==> src/rtl/symbol_pkg.sv <==
// symbol_pkg: shared slot record, shape encoding and distance helper for the symbol overlay
package symbol_pkg;
  localparam int CW = 10;
  localparam int COLW = 8;
  localparam int GW = CW + 3;
  typedef enum logic [1:0] {PLUS, CROSS, BOX, RSVD} shape_e;
  typedef struct packed {
    logic [CW-1:0] cx;
    logic [CW-1:0] cy;
    logic [CW-1:0] size;
    logic [CW-1:0] thick;
    shape_e shape;
    logic [COLW-1:0] color;
    logic blink;
    logic enable;
  } slot_t;
  function automatic logic signed [GW-1:0] absd(input logic [CW-1:0] a, input logic [CW-1:0] b);
    logic signed [GW-1:0] d;
    d = signed'({3'b000, a}) - signed'({3'b000, b});
    return d[GW-1] ? -d : d;
  endfunction
endpackage

==> src/rtl/symbol_overlay_if.sv <==
// symbol_overlay_if: slot programming, pixel stream and hit result bundle
interface symbol_overlay_if import symbol_pkg::*; #(parameter int N_SLOTS = 9) ();
  localparam int IW = N_SLOTS > 1 ? $clog2(N_SLOTS) : 1;
  logic wr_en_i;
  logic [IW-1:0] wr_idx_i;
  logic [CW-1:0] wr_cx_i;
  logic [CW-1:0] wr_cy_i;
  logic [CW-1:0] wr_size_i;
  logic [CW-1:0] wr_thick_i;
  logic [1:0] wr_shape_i;
  logic [COLW-1:0] wr_color_i;
  logic wr_blink_i;
  logic wr_enable_i;
  logic clear_i;
  logic frame_tick_i;
  logic pix_valid_i;
  logic [CW-1:0] x_i;
  logic [CW-1:0] y_i;
  logic pix_valid_o;
  logic hit_o;
  logic [IW-1:0] slot_o;
  logic [COLW-1:0] color_o;
  logic blink_phase_o;
  modport master (
    output wr_en_i, wr_idx_i, wr_cx_i, wr_cy_i, wr_size_i, wr_thick_i, wr_shape_i,
           wr_color_i, wr_blink_i, wr_enable_i, clear_i, frame_tick_i, pix_valid_i, x_i, y_i,
    input pix_valid_o, hit_o, slot_o, color_o, blink_phase_o
  );
  modport slave (
    input wr_en_i, wr_idx_i, wr_cx_i, wr_cy_i, wr_size_i, wr_thick_i, wr_shape_i,
          wr_color_i, wr_blink_i, wr_enable_i, clear_i, frame_tick_i, pix_valid_i, x_i, y_i,
    output pix_valid_o, hit_o, slot_o, color_o, blink_phase_o
  );
endinterface

==> src/rtl/symbol_hit.sv <==
// symbol_hit: combinational geometry test of one pixel against one slot's shape
module symbol_hit import symbol_pkg::*; (
  input logic [CW-1:0] x,
  input logic [CW-1:0] y,
  input slot_t slot,
  output logic hit
);
  logic signed [GW-1:0] dx, dy, hs, ht, inner, dd;
  logic in_sq;
  logic unused_fields;
  assign unused_fields = ^{slot.color, slot.blink, slot.enable};
  always_comb begin
    dx = absd(x, slot.cx);
    dy = absd(y, slot.cy);
    hs = signed'({3'b000, slot.size >> 1});
    ht = signed'({3'b000, slot.thick >> 1});
    inner = hs - signed'({3'b000, slot.thick});
    dd = dx >= dy ? dx - dy : dy - dx;
    in_sq = dx <= hs && dy <= hs;
    // a negative inner bound never matches, so a thick box renders filled
    hit = slot.shape == PLUS  ? (dx <= hs && dy <= ht) || (dx <= ht && dy <= hs) :
          slot.shape == CROSS ? in_sq && dd <= ht :
          slot.shape == BOX   ? in_sq && !(dx <= inner && dy <= inner) : 1'b0;
  end
endmodule

==> src/rtl/symbol_overlay.sv <==
// symbol_overlay: N-slot symbol renderer with 2-cycle hit/priority pipeline and blink timer
module symbol_overlay import symbol_pkg::*; #(
  parameter int N_SLOTS = 9,
  parameter int BLINK_FRAMES = 30
) (
  input logic clk,
  input logic rst_n,
  symbol_overlay_if.slave bus
);
  localparam int IW = N_SLOTS > 1 ? $clog2(N_SLOTS) : 1;
  localparam int BW = BLINK_FRAMES > 1 ? $clog2(BLINK_FRAMES) : 1;
  slot_t slots [N_SLOTS];
  logic [N_SLOTS-1:0] raw, vis_q;
  logic [COLW-1:0] col_q [N_SLOTS];
  logic v1, phase, any;
  logic [IW-1:0] win;
  logic [COLW-1:0] col;
  logic [BW-1:0] cnt;
  for (genvar i = 0; i < N_SLOTS; i++) begin : g_hit
    symbol_hit u_hit (.x(bus.x_i), .y(bus.y_i), .slot(slots[i]), .hit(raw[i]));
  end
  always_ff @(posedge clk or negedge rst_n)
    if (!rst_n) begin
      for (int i = 0; i < N_SLOTS; i++) slots[i] <= '0;
    end else begin
      for (int i = 0; i < N_SLOTS; i++) begin
        if (bus.wr_en_i && bus.wr_idx_i == IW'(i))
          slots[i] <= '{cx: bus.wr_cx_i, cy: bus.wr_cy_i, size: bus.wr_size_i,
                        thick: bus.wr_thick_i, shape: shape_e'(bus.wr_shape_i),
                        color: bus.wr_color_i, blink: bus.wr_blink_i, enable: bus.wr_enable_i};
        if (bus.clear_i) slots[i].enable <= 1'b0;
      end
    end
  always_ff @(posedge clk or negedge rst_n)
    if (!rst_n) begin
      cnt <= '0;
      phase <= 1'b0;
    end else if (bus.frame_tick_i) begin
      cnt <= cnt == BW'(BLINK_FRAMES - 1) ? '0 : cnt + 1'b1;
      phase <= cnt == BW'(BLINK_FRAMES - 1) ? ~phase : phase;
    end
  // colours are captured with the hit bits so a later write cannot recolour an in-flight pixel
  always_ff @(posedge clk or negedge rst_n)
    if (!rst_n) begin
      v1 <= 1'b0;
      vis_q <= '0;
      for (int i = 0; i < N_SLOTS; i++) col_q[i] <= '0;
    end else begin
      v1 <= bus.pix_valid_i;
      for (int i = 0; i < N_SLOTS; i++) begin
        vis_q[i] <= bus.pix_valid_i & raw[i] & slots[i].enable & ~(slots[i].blink & phase);
        col_q[i] <= slots[i].color;
      end
    end
  always_comb begin
    any = 1'b0;
    win = '0;
    col = '0;
    for (int i = N_SLOTS - 1; i >= 0; i--)
      if (vis_q[i]) begin
        any = 1'b1;
        win = IW'(i);
        col = col_q[i];
      end
  end
  always_ff @(posedge clk or negedge rst_n)
    if (!rst_n) begin
      bus.pix_valid_o <= 1'b0;
      bus.hit_o <= 1'b0;
      bus.slot_o <= '0;
      bus.color_o <= '0;
    end else begin
      bus.pix_valid_o <= v1;
      bus.hit_o <= v1 & any;
      bus.slot_o <= v1 && any ? win : '0;
      bus.color_o <= v1 && any ? col : '0;
    end
  assign bus.blink_phase_o = phase;
endmodule

==> src/flat_wrapper.sv <==
// flat-port wrapper written by rule: the top's interface ports become plain ports
module symbol_overlay_flat import symbol_pkg::*;
#(
  parameter int N_SLOTS = 9,
  parameter int BLINK_FRAMES = 30
)
  (clk, rst_n, bus_wr_en_i, bus_wr_idx_i, bus_wr_cx_i, bus_wr_cy_i, bus_wr_size_i, bus_wr_thick_i, bus_wr_shape_i, bus_wr_color_i, bus_wr_blink_i, bus_wr_enable_i, bus_clear_i, bus_frame_tick_i, bus_pix_valid_i, bus_x_i, bus_y_i, bus_pix_valid_o, bus_hit_o, bus_slot_o, bus_color_o, bus_blink_phase_o);
  symbol_overlay_if #(.N_SLOTS(N_SLOTS)) bus_i ();
  input logic clk;
  input logic rst_n;
  input wire logic [$bits(bus_i.wr_en_i)-1:0] bus_wr_en_i;
  input wire logic [$bits(bus_i.wr_idx_i)-1:0] bus_wr_idx_i;
  input wire logic [$bits(bus_i.wr_cx_i)-1:0] bus_wr_cx_i;
  input wire logic [$bits(bus_i.wr_cy_i)-1:0] bus_wr_cy_i;
  input wire logic [$bits(bus_i.wr_size_i)-1:0] bus_wr_size_i;
  input wire logic [$bits(bus_i.wr_thick_i)-1:0] bus_wr_thick_i;
  input wire logic [$bits(bus_i.wr_shape_i)-1:0] bus_wr_shape_i;
  input wire logic [$bits(bus_i.wr_color_i)-1:0] bus_wr_color_i;
  input wire logic [$bits(bus_i.wr_blink_i)-1:0] bus_wr_blink_i;
  input wire logic [$bits(bus_i.wr_enable_i)-1:0] bus_wr_enable_i;
  input wire logic [$bits(bus_i.clear_i)-1:0] bus_clear_i;
  input wire logic [$bits(bus_i.frame_tick_i)-1:0] bus_frame_tick_i;
  input wire logic [$bits(bus_i.pix_valid_i)-1:0] bus_pix_valid_i;
  input wire logic [$bits(bus_i.x_i)-1:0] bus_x_i;
  input wire logic [$bits(bus_i.y_i)-1:0] bus_y_i;
  output wire logic [$bits(bus_i.pix_valid_o)-1:0] bus_pix_valid_o;
  output wire logic [$bits(bus_i.hit_o)-1:0] bus_hit_o;
  output wire logic [$bits(bus_i.slot_o)-1:0] bus_slot_o;
  output wire logic [$bits(bus_i.color_o)-1:0] bus_color_o;
  output wire logic [$bits(bus_i.blink_phase_o)-1:0] bus_blink_phase_o;
  assign bus_i.wr_en_i = bus_wr_en_i;
  assign bus_i.wr_idx_i = bus_wr_idx_i;
  assign bus_i.wr_cx_i = bus_wr_cx_i;
  assign bus_i.wr_cy_i = bus_wr_cy_i;
  assign bus_i.wr_size_i = bus_wr_size_i;
  assign bus_i.wr_thick_i = bus_wr_thick_i;
  assign bus_i.wr_shape_i = bus_wr_shape_i;
  assign bus_i.wr_color_i = bus_wr_color_i;
  assign bus_i.wr_blink_i = bus_wr_blink_i;
  assign bus_i.wr_enable_i = bus_wr_enable_i;
  assign bus_i.clear_i = bus_clear_i;
  assign bus_i.frame_tick_i = bus_frame_tick_i;
  assign bus_i.pix_valid_i = bus_pix_valid_i;
  assign bus_i.x_i = bus_x_i;
  assign bus_i.y_i = bus_y_i;
  assign bus_pix_valid_o = bus_i.pix_valid_o;
  assign bus_hit_o = bus_i.hit_o;
  assign bus_slot_o = bus_i.slot_o;
  assign bus_color_o = bus_i.color_o;
  assign bus_blink_phase_o = bus_i.blink_phase_o;
  symbol_overlay #(.N_SLOTS(N_SLOTS), .BLINK_FRAMES(BLINK_FRAMES)) u_core (.clk(clk), .rst_n(rst_n), .bus(bus_i));
endmodule
==> config.mk <==
export PLATFORM = asap7
export DESIGN_NAME = symbol_overlay_flat
export DESIGN_NICKNAME = d
export VERILOG_FILES = /design/src/rtl/symbol_pkg.sv /design/src/rtl/symbol_overlay_if.sv /design/src/rtl/symbol_hit.sv /design/src/rtl/symbol_overlay.sv /design/src/flat_wrapper.sv
export SDC_FILE = /design/constraint.sdc
export NUM_CORES = 2
export LEC_CHECK = 0
export ABC_AREA = 1
export BUFFER_PORTS_ARGS = -buffer_cell BUFx2_ASAP7_75t_R
export CORE_MARGIN = 1
export CORE_UTILIZATION = 58
export CORNER = WC
export CTS_CLUSTER_SIZE = 24
export DETAILED_ROUTE_END_ITERATION = 7
export PLACE_DENSITY = 0.77
export SLEW_MARGIN = 0
export SYNTH_ARGS = -nofsm -noshare
export SYNTH_HDL_FRONTEND = slang
export SYNTH_SLANG_ARGS = --single-unit
==> constraint.sdc <==
# times in ps, capacitances in fF
create_clock -name clk -period 1410 [get_ports clk]
set_input_delay 70.5 -clock clk [delete_from_list [all_inputs] [get_ports clk]]
set_output_delay 70.5 -clock clk [all_outputs]
set_load 5 [all_outputs]
======== Word level (Yosys, flattened, before mapping) ========
Index checks and enable logic that the tools add are counted.
W data, S select, Z words.
cells by class
  equality and inequality tests ........... 27
  $add $sub $neg .......................... 64
  $lt $le $gt $ge ......................... 72
  bitwise logic cells ..................... 47
  muxes and demuxes ....................... 102
  reductions and logical operators ........ 102
operator list
  cell                   count
  $le A13 B10 Y1         45
  $mux W13               27
  $le A13 B11 Y1         18
  $neg A11 Y13           18
  $sub A13 B13 Y13       18
  $sub A10 B10 Y11       18
  $ge A13 B13 Y1         9
  $sub A9 B10 Y11        9
  $mux W8                10
  $logic_and A1 B1 Y1    64
  $mux W1                54
  $mux W4                10
  $and A1 B1 Y1          37
  $eq A2 B1 Y1 const B   9
  $eq A2 B2 Y1 const B   9
  $logic_not A2 Y1       9
  $reduce_bool A2 Y1     9
  $eq A4 B3 Y1 const B   4
  $not A1 Y1             10
  $logic_not A1 Y1       9
  $logic_or A1 B1 Y1     9
  $eq A4 B2 Y1 const B   2
  $add A5 B1 Y5 const B  1
  $eq A5 B5 Y1 const B   1
  other kinds (5)        5
storage, ports and cells
  register bits after elaboration ......... 570
  input bits .............................. 82
  output and inout bits ................... 15

======== Longest topological paths before layout ========
  word-level depth ........................ 13
  depth in mapped cells ................... 33
  mapped depth without buffers ............ 30

======== Cells and area by module ========
A second synthesis with hierarchy kept.
unflattened totals
  cells, all modules ...................... 9223
  area total of the unflattened synthesis .. 1061.337 um2
by module, submodules not included
  module                                   times used  seq. area each (um2)  area an instance (um2)  cells each
  symbol_hit at u_core.g_hit[0].u_hit ...  8           0.000                 79.140                  765
  symbol_overlay                           1           216.076               354.877                 2391
  symbol_hit at u_core.g_hit[4].u_hit      1           0.000                 73.337                  712

======== Least setup slack after synthesis ========
Ideal clock, no wire load.
  path kind ............................... in2reg
  start point ............................. input bus_x_i[0]
  end point ............................... register u_core.vis_q[4]
  cell stages on the path ................. 31
  arrival time ............................ 1060.5 ps
  buffers on the path ..................... 4
  data required time ...................... 1373.5 ps
  setup slack ............................. 313.0 ps
  setup time .............................. 36.5 ps
  cell sequence ........................... BUFx6f -> BUFx12f -> NOR2x1 -> INVx1 -> FAx1 -> INVx1 -> NAND2x1 -> AOI21x1 -> INVx1 -> OAI21x1 -> AOI21x1 -> BUFx6f -> NAND2x1 -> OAI21x1 -> BUFx2 -> INVx2 -> FAx1 -> INVx1 -> NAND3x1 -> AOI21x1 -> NAND3x2 -> NAND2x2 -> NAND2x1 -> OAI21x1 -> XOR2x2 -> NOR2x2 -> AOI21x1 -> OAI21x1 -> AOI21x1 -> OAI21x1 -> AOI21x1
between the ends
  word-level cells in the longest chain between the ends .. 13
  elaborated cells between the ends (all ways) .. 25
  classes of those cells .................. add/sub: 4; order compare: 5; mux: 5; bitwise: 3; reduce/logical: 8
ends and longest elaborated chain
  what                                                      RTL line              source
  start, declared                                           flat_wrapper.sv:24    input wire logic [$bits(bus_i.x_i)-1:0] bus_x_i;
  $sub A10 B10 Y11 *                                        symbol_pkg.sv:19      d = signed'({3'b000, a}) - signed'({3'b000, b});
  $neg A11 Y13                                              symbol_pkg.sv:20      return d[GW-1] ? -d : d;
  $mux W13 *                                                symbol_pkg.sv:20
  branches (longest 6 deep; another with $sub A13 B13 Y13)  -
  $mux W1 *                                                 symbol_hit.sv:21      hit = slot.shape == PLUS ? (dx <= hs && dy <= ht) || (dx <= ht && dy <= hs) :
  $and A1 B1 Y1 * (3 in a row)                              symbol_overlay.sv:51  vis_q[i] <= bus.pix_valid_i & raw[i] & slots[i].enable & ~(slots[i].blink & phase);
  end signal, assigned by index                             symbol_overlay.sv:51
  end, declared                                             symbol_overlay.sv:13  logic [N_SLOTS-1:0] raw, vis_q;
Every way passes the cells marked *.
A chain may end at the register's enable or synchronous reset.

======== Worst setup path in the final report ========
  start point ............................. register u_core.slots[406] (netlist bit)
  end point ............................... register u_core.vis_q[1]
between the ends
  word-level cells in the longest chain between the ends .. 13
  elaborated cells between the ends (all ways) .. 25
  classes of those cells .................. add/sub: 4; order compare: 5; mux: 5; bitwise: 3; reduce/logical: 8
ends and longest elaborated chain
  what                                                      RTL line              source
  start, declared                                           symbol_overlay.sv:12  slot_t slots [N_SLOTS];
  start signal, assigned by index                           symbol_overlay.sv:28  slots[i] <= '{cx: bus.wr_cx_i, cy: bus.wr_cy_i, size: bus.wr_size_i,
  $sub A10 B10 Y11 *                                        symbol_pkg.sv:19
  $neg A11 Y13                                              symbol_pkg.sv:20
  $mux W13 *                                                symbol_pkg.sv:20
  branches (longest 6 deep; another with $sub A13 B13 Y13)  -
  $mux W1 *                                                 symbol_hit.sv:21
  $and A1 B1 Y1 * (3 in a row)                              symbol_overlay.sv:51
Marks and branches as above.

==> flow_metrics.tcl <==
set metrics [dict create \
    outcome "completed" \
    die_y_um 42.9 \
    finalHoldViolCount 0 \
    synth_compound_area_share_pct 27.2 \
    synth-simple-area-share_pct 28.6 \
    grt.total_usage_pct 14.7 \
    synth-xor-area-share_pct 10.5 \
    grt_pass1_vias 64500 \
    critPathLaunchType "register" \
    rsz0062_at_grt "false" \
    routed_wirelength_um 22900 \
    setup.worst_path.class "register to register" \
    ys_types 50 \
    place_inst 9107 \
    ys.flop_type "DFFASRHQNx1" \
    skew_ps 15.2 \
    dp_hpwl_um 17800 \
    grt-ovfl-total 0 \
    fin_tns_setup_ps 0 \
    async_flop_share_pct 100 \
    r2r-end "u_core.vis_q[1]" \
    place.gp.congestion 0.619 \
    synthAdderAreaFrac_pct 3.13 \
    dieArea_um2 1840 \
    ys_seq_elements 561 \
    area.growth.synth_to_final_pct 4.30 \
    grt_max_degree 77 \
    finalCritPeriodShare_pct 87.3 \
    drive_gt1_share_pct 19.5 \
    ant_nets 0 \
    required_ps 1519 \
    place_ws_ps 103 \
    wire_per_inst_um 2.49 \
    fin_ws_ps 179 \
    clkSlewWorstSetupHoldPaths_ps 23 \
    tightest_slew_ps 305 \
    crit_fanout 11 \
    slowest_delay_ps 112 \
    cts.path.max_buffers 3 \
    fillers 8914 \
    cts_root_buf "BUFx8" \
    num_io_pins 97 \
    drv_slew 0 \
    yosysSeqAreaShare_pct 21.9 \
    instances_no_fill 9221 \
    fin_util_pct 60.9 \
    drtIter0Drc 1497 \
    worst_setup_path_end_kind "register" \
    maxCapViolCount 0 \
    max_freq_mhz 813 \
    rows 151 \
    mostFrequentLayoutCells "INVx1, NOR2x1, NAND2x1, AO21x1, OAI21x1" \
    slew_headroom_pct 4.84 \
    nets 8976 \
    synth_area_um2 972 \
    core_area_um2 1670 \
    ys_warn_count 1 \
    cts_made_buffers 37 \
    r2r_setup_slack_ps 179 \
    cts_max_level 2 \
    layout_commonest_cell "INVx1" \
    setup_viol 0 \
    cts_tree "built" \
    min_period_ps 1231 \
    synth_comb_area_leader "simple AND/OR/NAND/NOR gates" \
    grt_first_pass_wirelength_um 34900 \
    vias_per_cell 7.78 \
    vias 71800 \
    hp-class "input port to asynchronous set/reset pin" \
    arrival_ps 1340 \
    netlist_instances 8306 \
    clock_latency_ps 148 \
    first_pass_iters 5 \
    reg2reg_depth 26 \
    drcViolationCount 0 \
    port_buffers 95 \
    r2r_start "u_core.slots[406]" \
    crit_slowest_cell "DFFASRHQNx1" \
    n_antenna_cell 0 \
    syn_area_per_cell_um2 0.117 \
    initial_core_util_pct 58.3 \
    fp.dieW_um 42.9 \
    cts_sinks 561 \
]
==> routing by layer <==
layer	routed length, um	global-route usage, %	share of wire, %
M2	7290	33.7	32
M3	11600	31.5	51
M4	3510	4.18	15
M5	503	2.18	2.2
M6	14	0	0.061
M7	0	0	0
==> registers in the layout, summed over array words and instances, names as in the netlist <==
| name | count |
|---|---|
| u_core.bus.slot_o | 4 |
| u_core.col_q | 72 |
| u_core.bus.color_o | 8 |
| u_core.vis_q | 9 |
| u_core.slots | 459 |
| u_core.v1 | 1 |
| u_core.bus.pix_valid_o | 1 |
| u_core.bus.hit_o | 1 |
| u_core.bus.blink_phase_o | 1 |
| u_core.cnt | 5 |
==> per-stage QoR <==
step,area [um2],hold slack (ps)
2_1_floorplan,997,42.3
3_3_place_gp,994,77.9
3_5_place_dp,994,78.9
4_1_cts,1010,0.347
5_1_grt,1010,2.53
6_report,1010,8.95
==> repair_timing <==
| action | 4_1_cts | 5_1_grt |
|---|---|---|
| setup buffers | 0 | 0 |
| endpoints found under the hold margin | 290 | 1 |
| hold buffers | 46 | 1 |
==> final cells by class <==
cell class	instances	area, um2	share of cell area [%]
Clock buffer	51	13.8	1.36
Sequential cell	561	213	21.0
Timing Repair Buffer	195	15.4	1.52
Clock inverter	16	2.62	0.259
Multi-Input combinational cell	6136	675	66.6
Tie cell	561	24.5	2.42
Tap cell	378	11.0	1.09
Inverter	1323	58.8	5.79
==> critical path: cells and delay by family (launching register included) <==
family,cells,cell delay (ps)
AOI/OAI and AO/OA,11,491
and+or+nand+nor,10,376
adders and majority gates,1,62
xor gates and xnor gates,1,66
buffers and inverters,3,76
DFF,1,112
==> how the worst max path moves through the flow <==
stage	start	to	slack [ps]
after floorplan	bus_x_i[0]	u_core.vis_q[4]	313
after global placement	bus_y_i[0]	u_core.vis_q[1]	120
after detailed placement	bus_y_i[0]	u_core.vis_q[1]	103
after CTS	u_core.slots[406]	u_core.vis_q[1]	185
after global routing	u_core.slots[406]	u_core.vis_q[1]	113
final	u_core.slots[406]	u_core.vis_q[1]	179
==> kinds of logic after synthesis <==
kind of cell               Yosys count
xor gates and xnor gates           637
DFF                                561
and+or+nand+nor                   2914
adders and majority gates          188
AOI/OAI and AO/OA                 2397
other                                1
buffers and inverters             1608
==> cells in the mapped netlist (all sizes together), types with 158 or more instances <==
library cell,count,share of area (%)
INV,1323,6.0
OA21,166,1.7
AOI21,514,6.2
OAI21,601,7.2
XNOR2,158,2.6
NAND3,174,3.0
NOR2,1190,11
XOR2,479,7.9
BUF,285,2.6
AND2,307,2.8
NAND2,979,9.2
AO21,752,6.8
DFFASRHQN,561,22
Power is not shown: default switching activity piles up to over one toggle a cycle in this logic, so the estimate is an artifact.
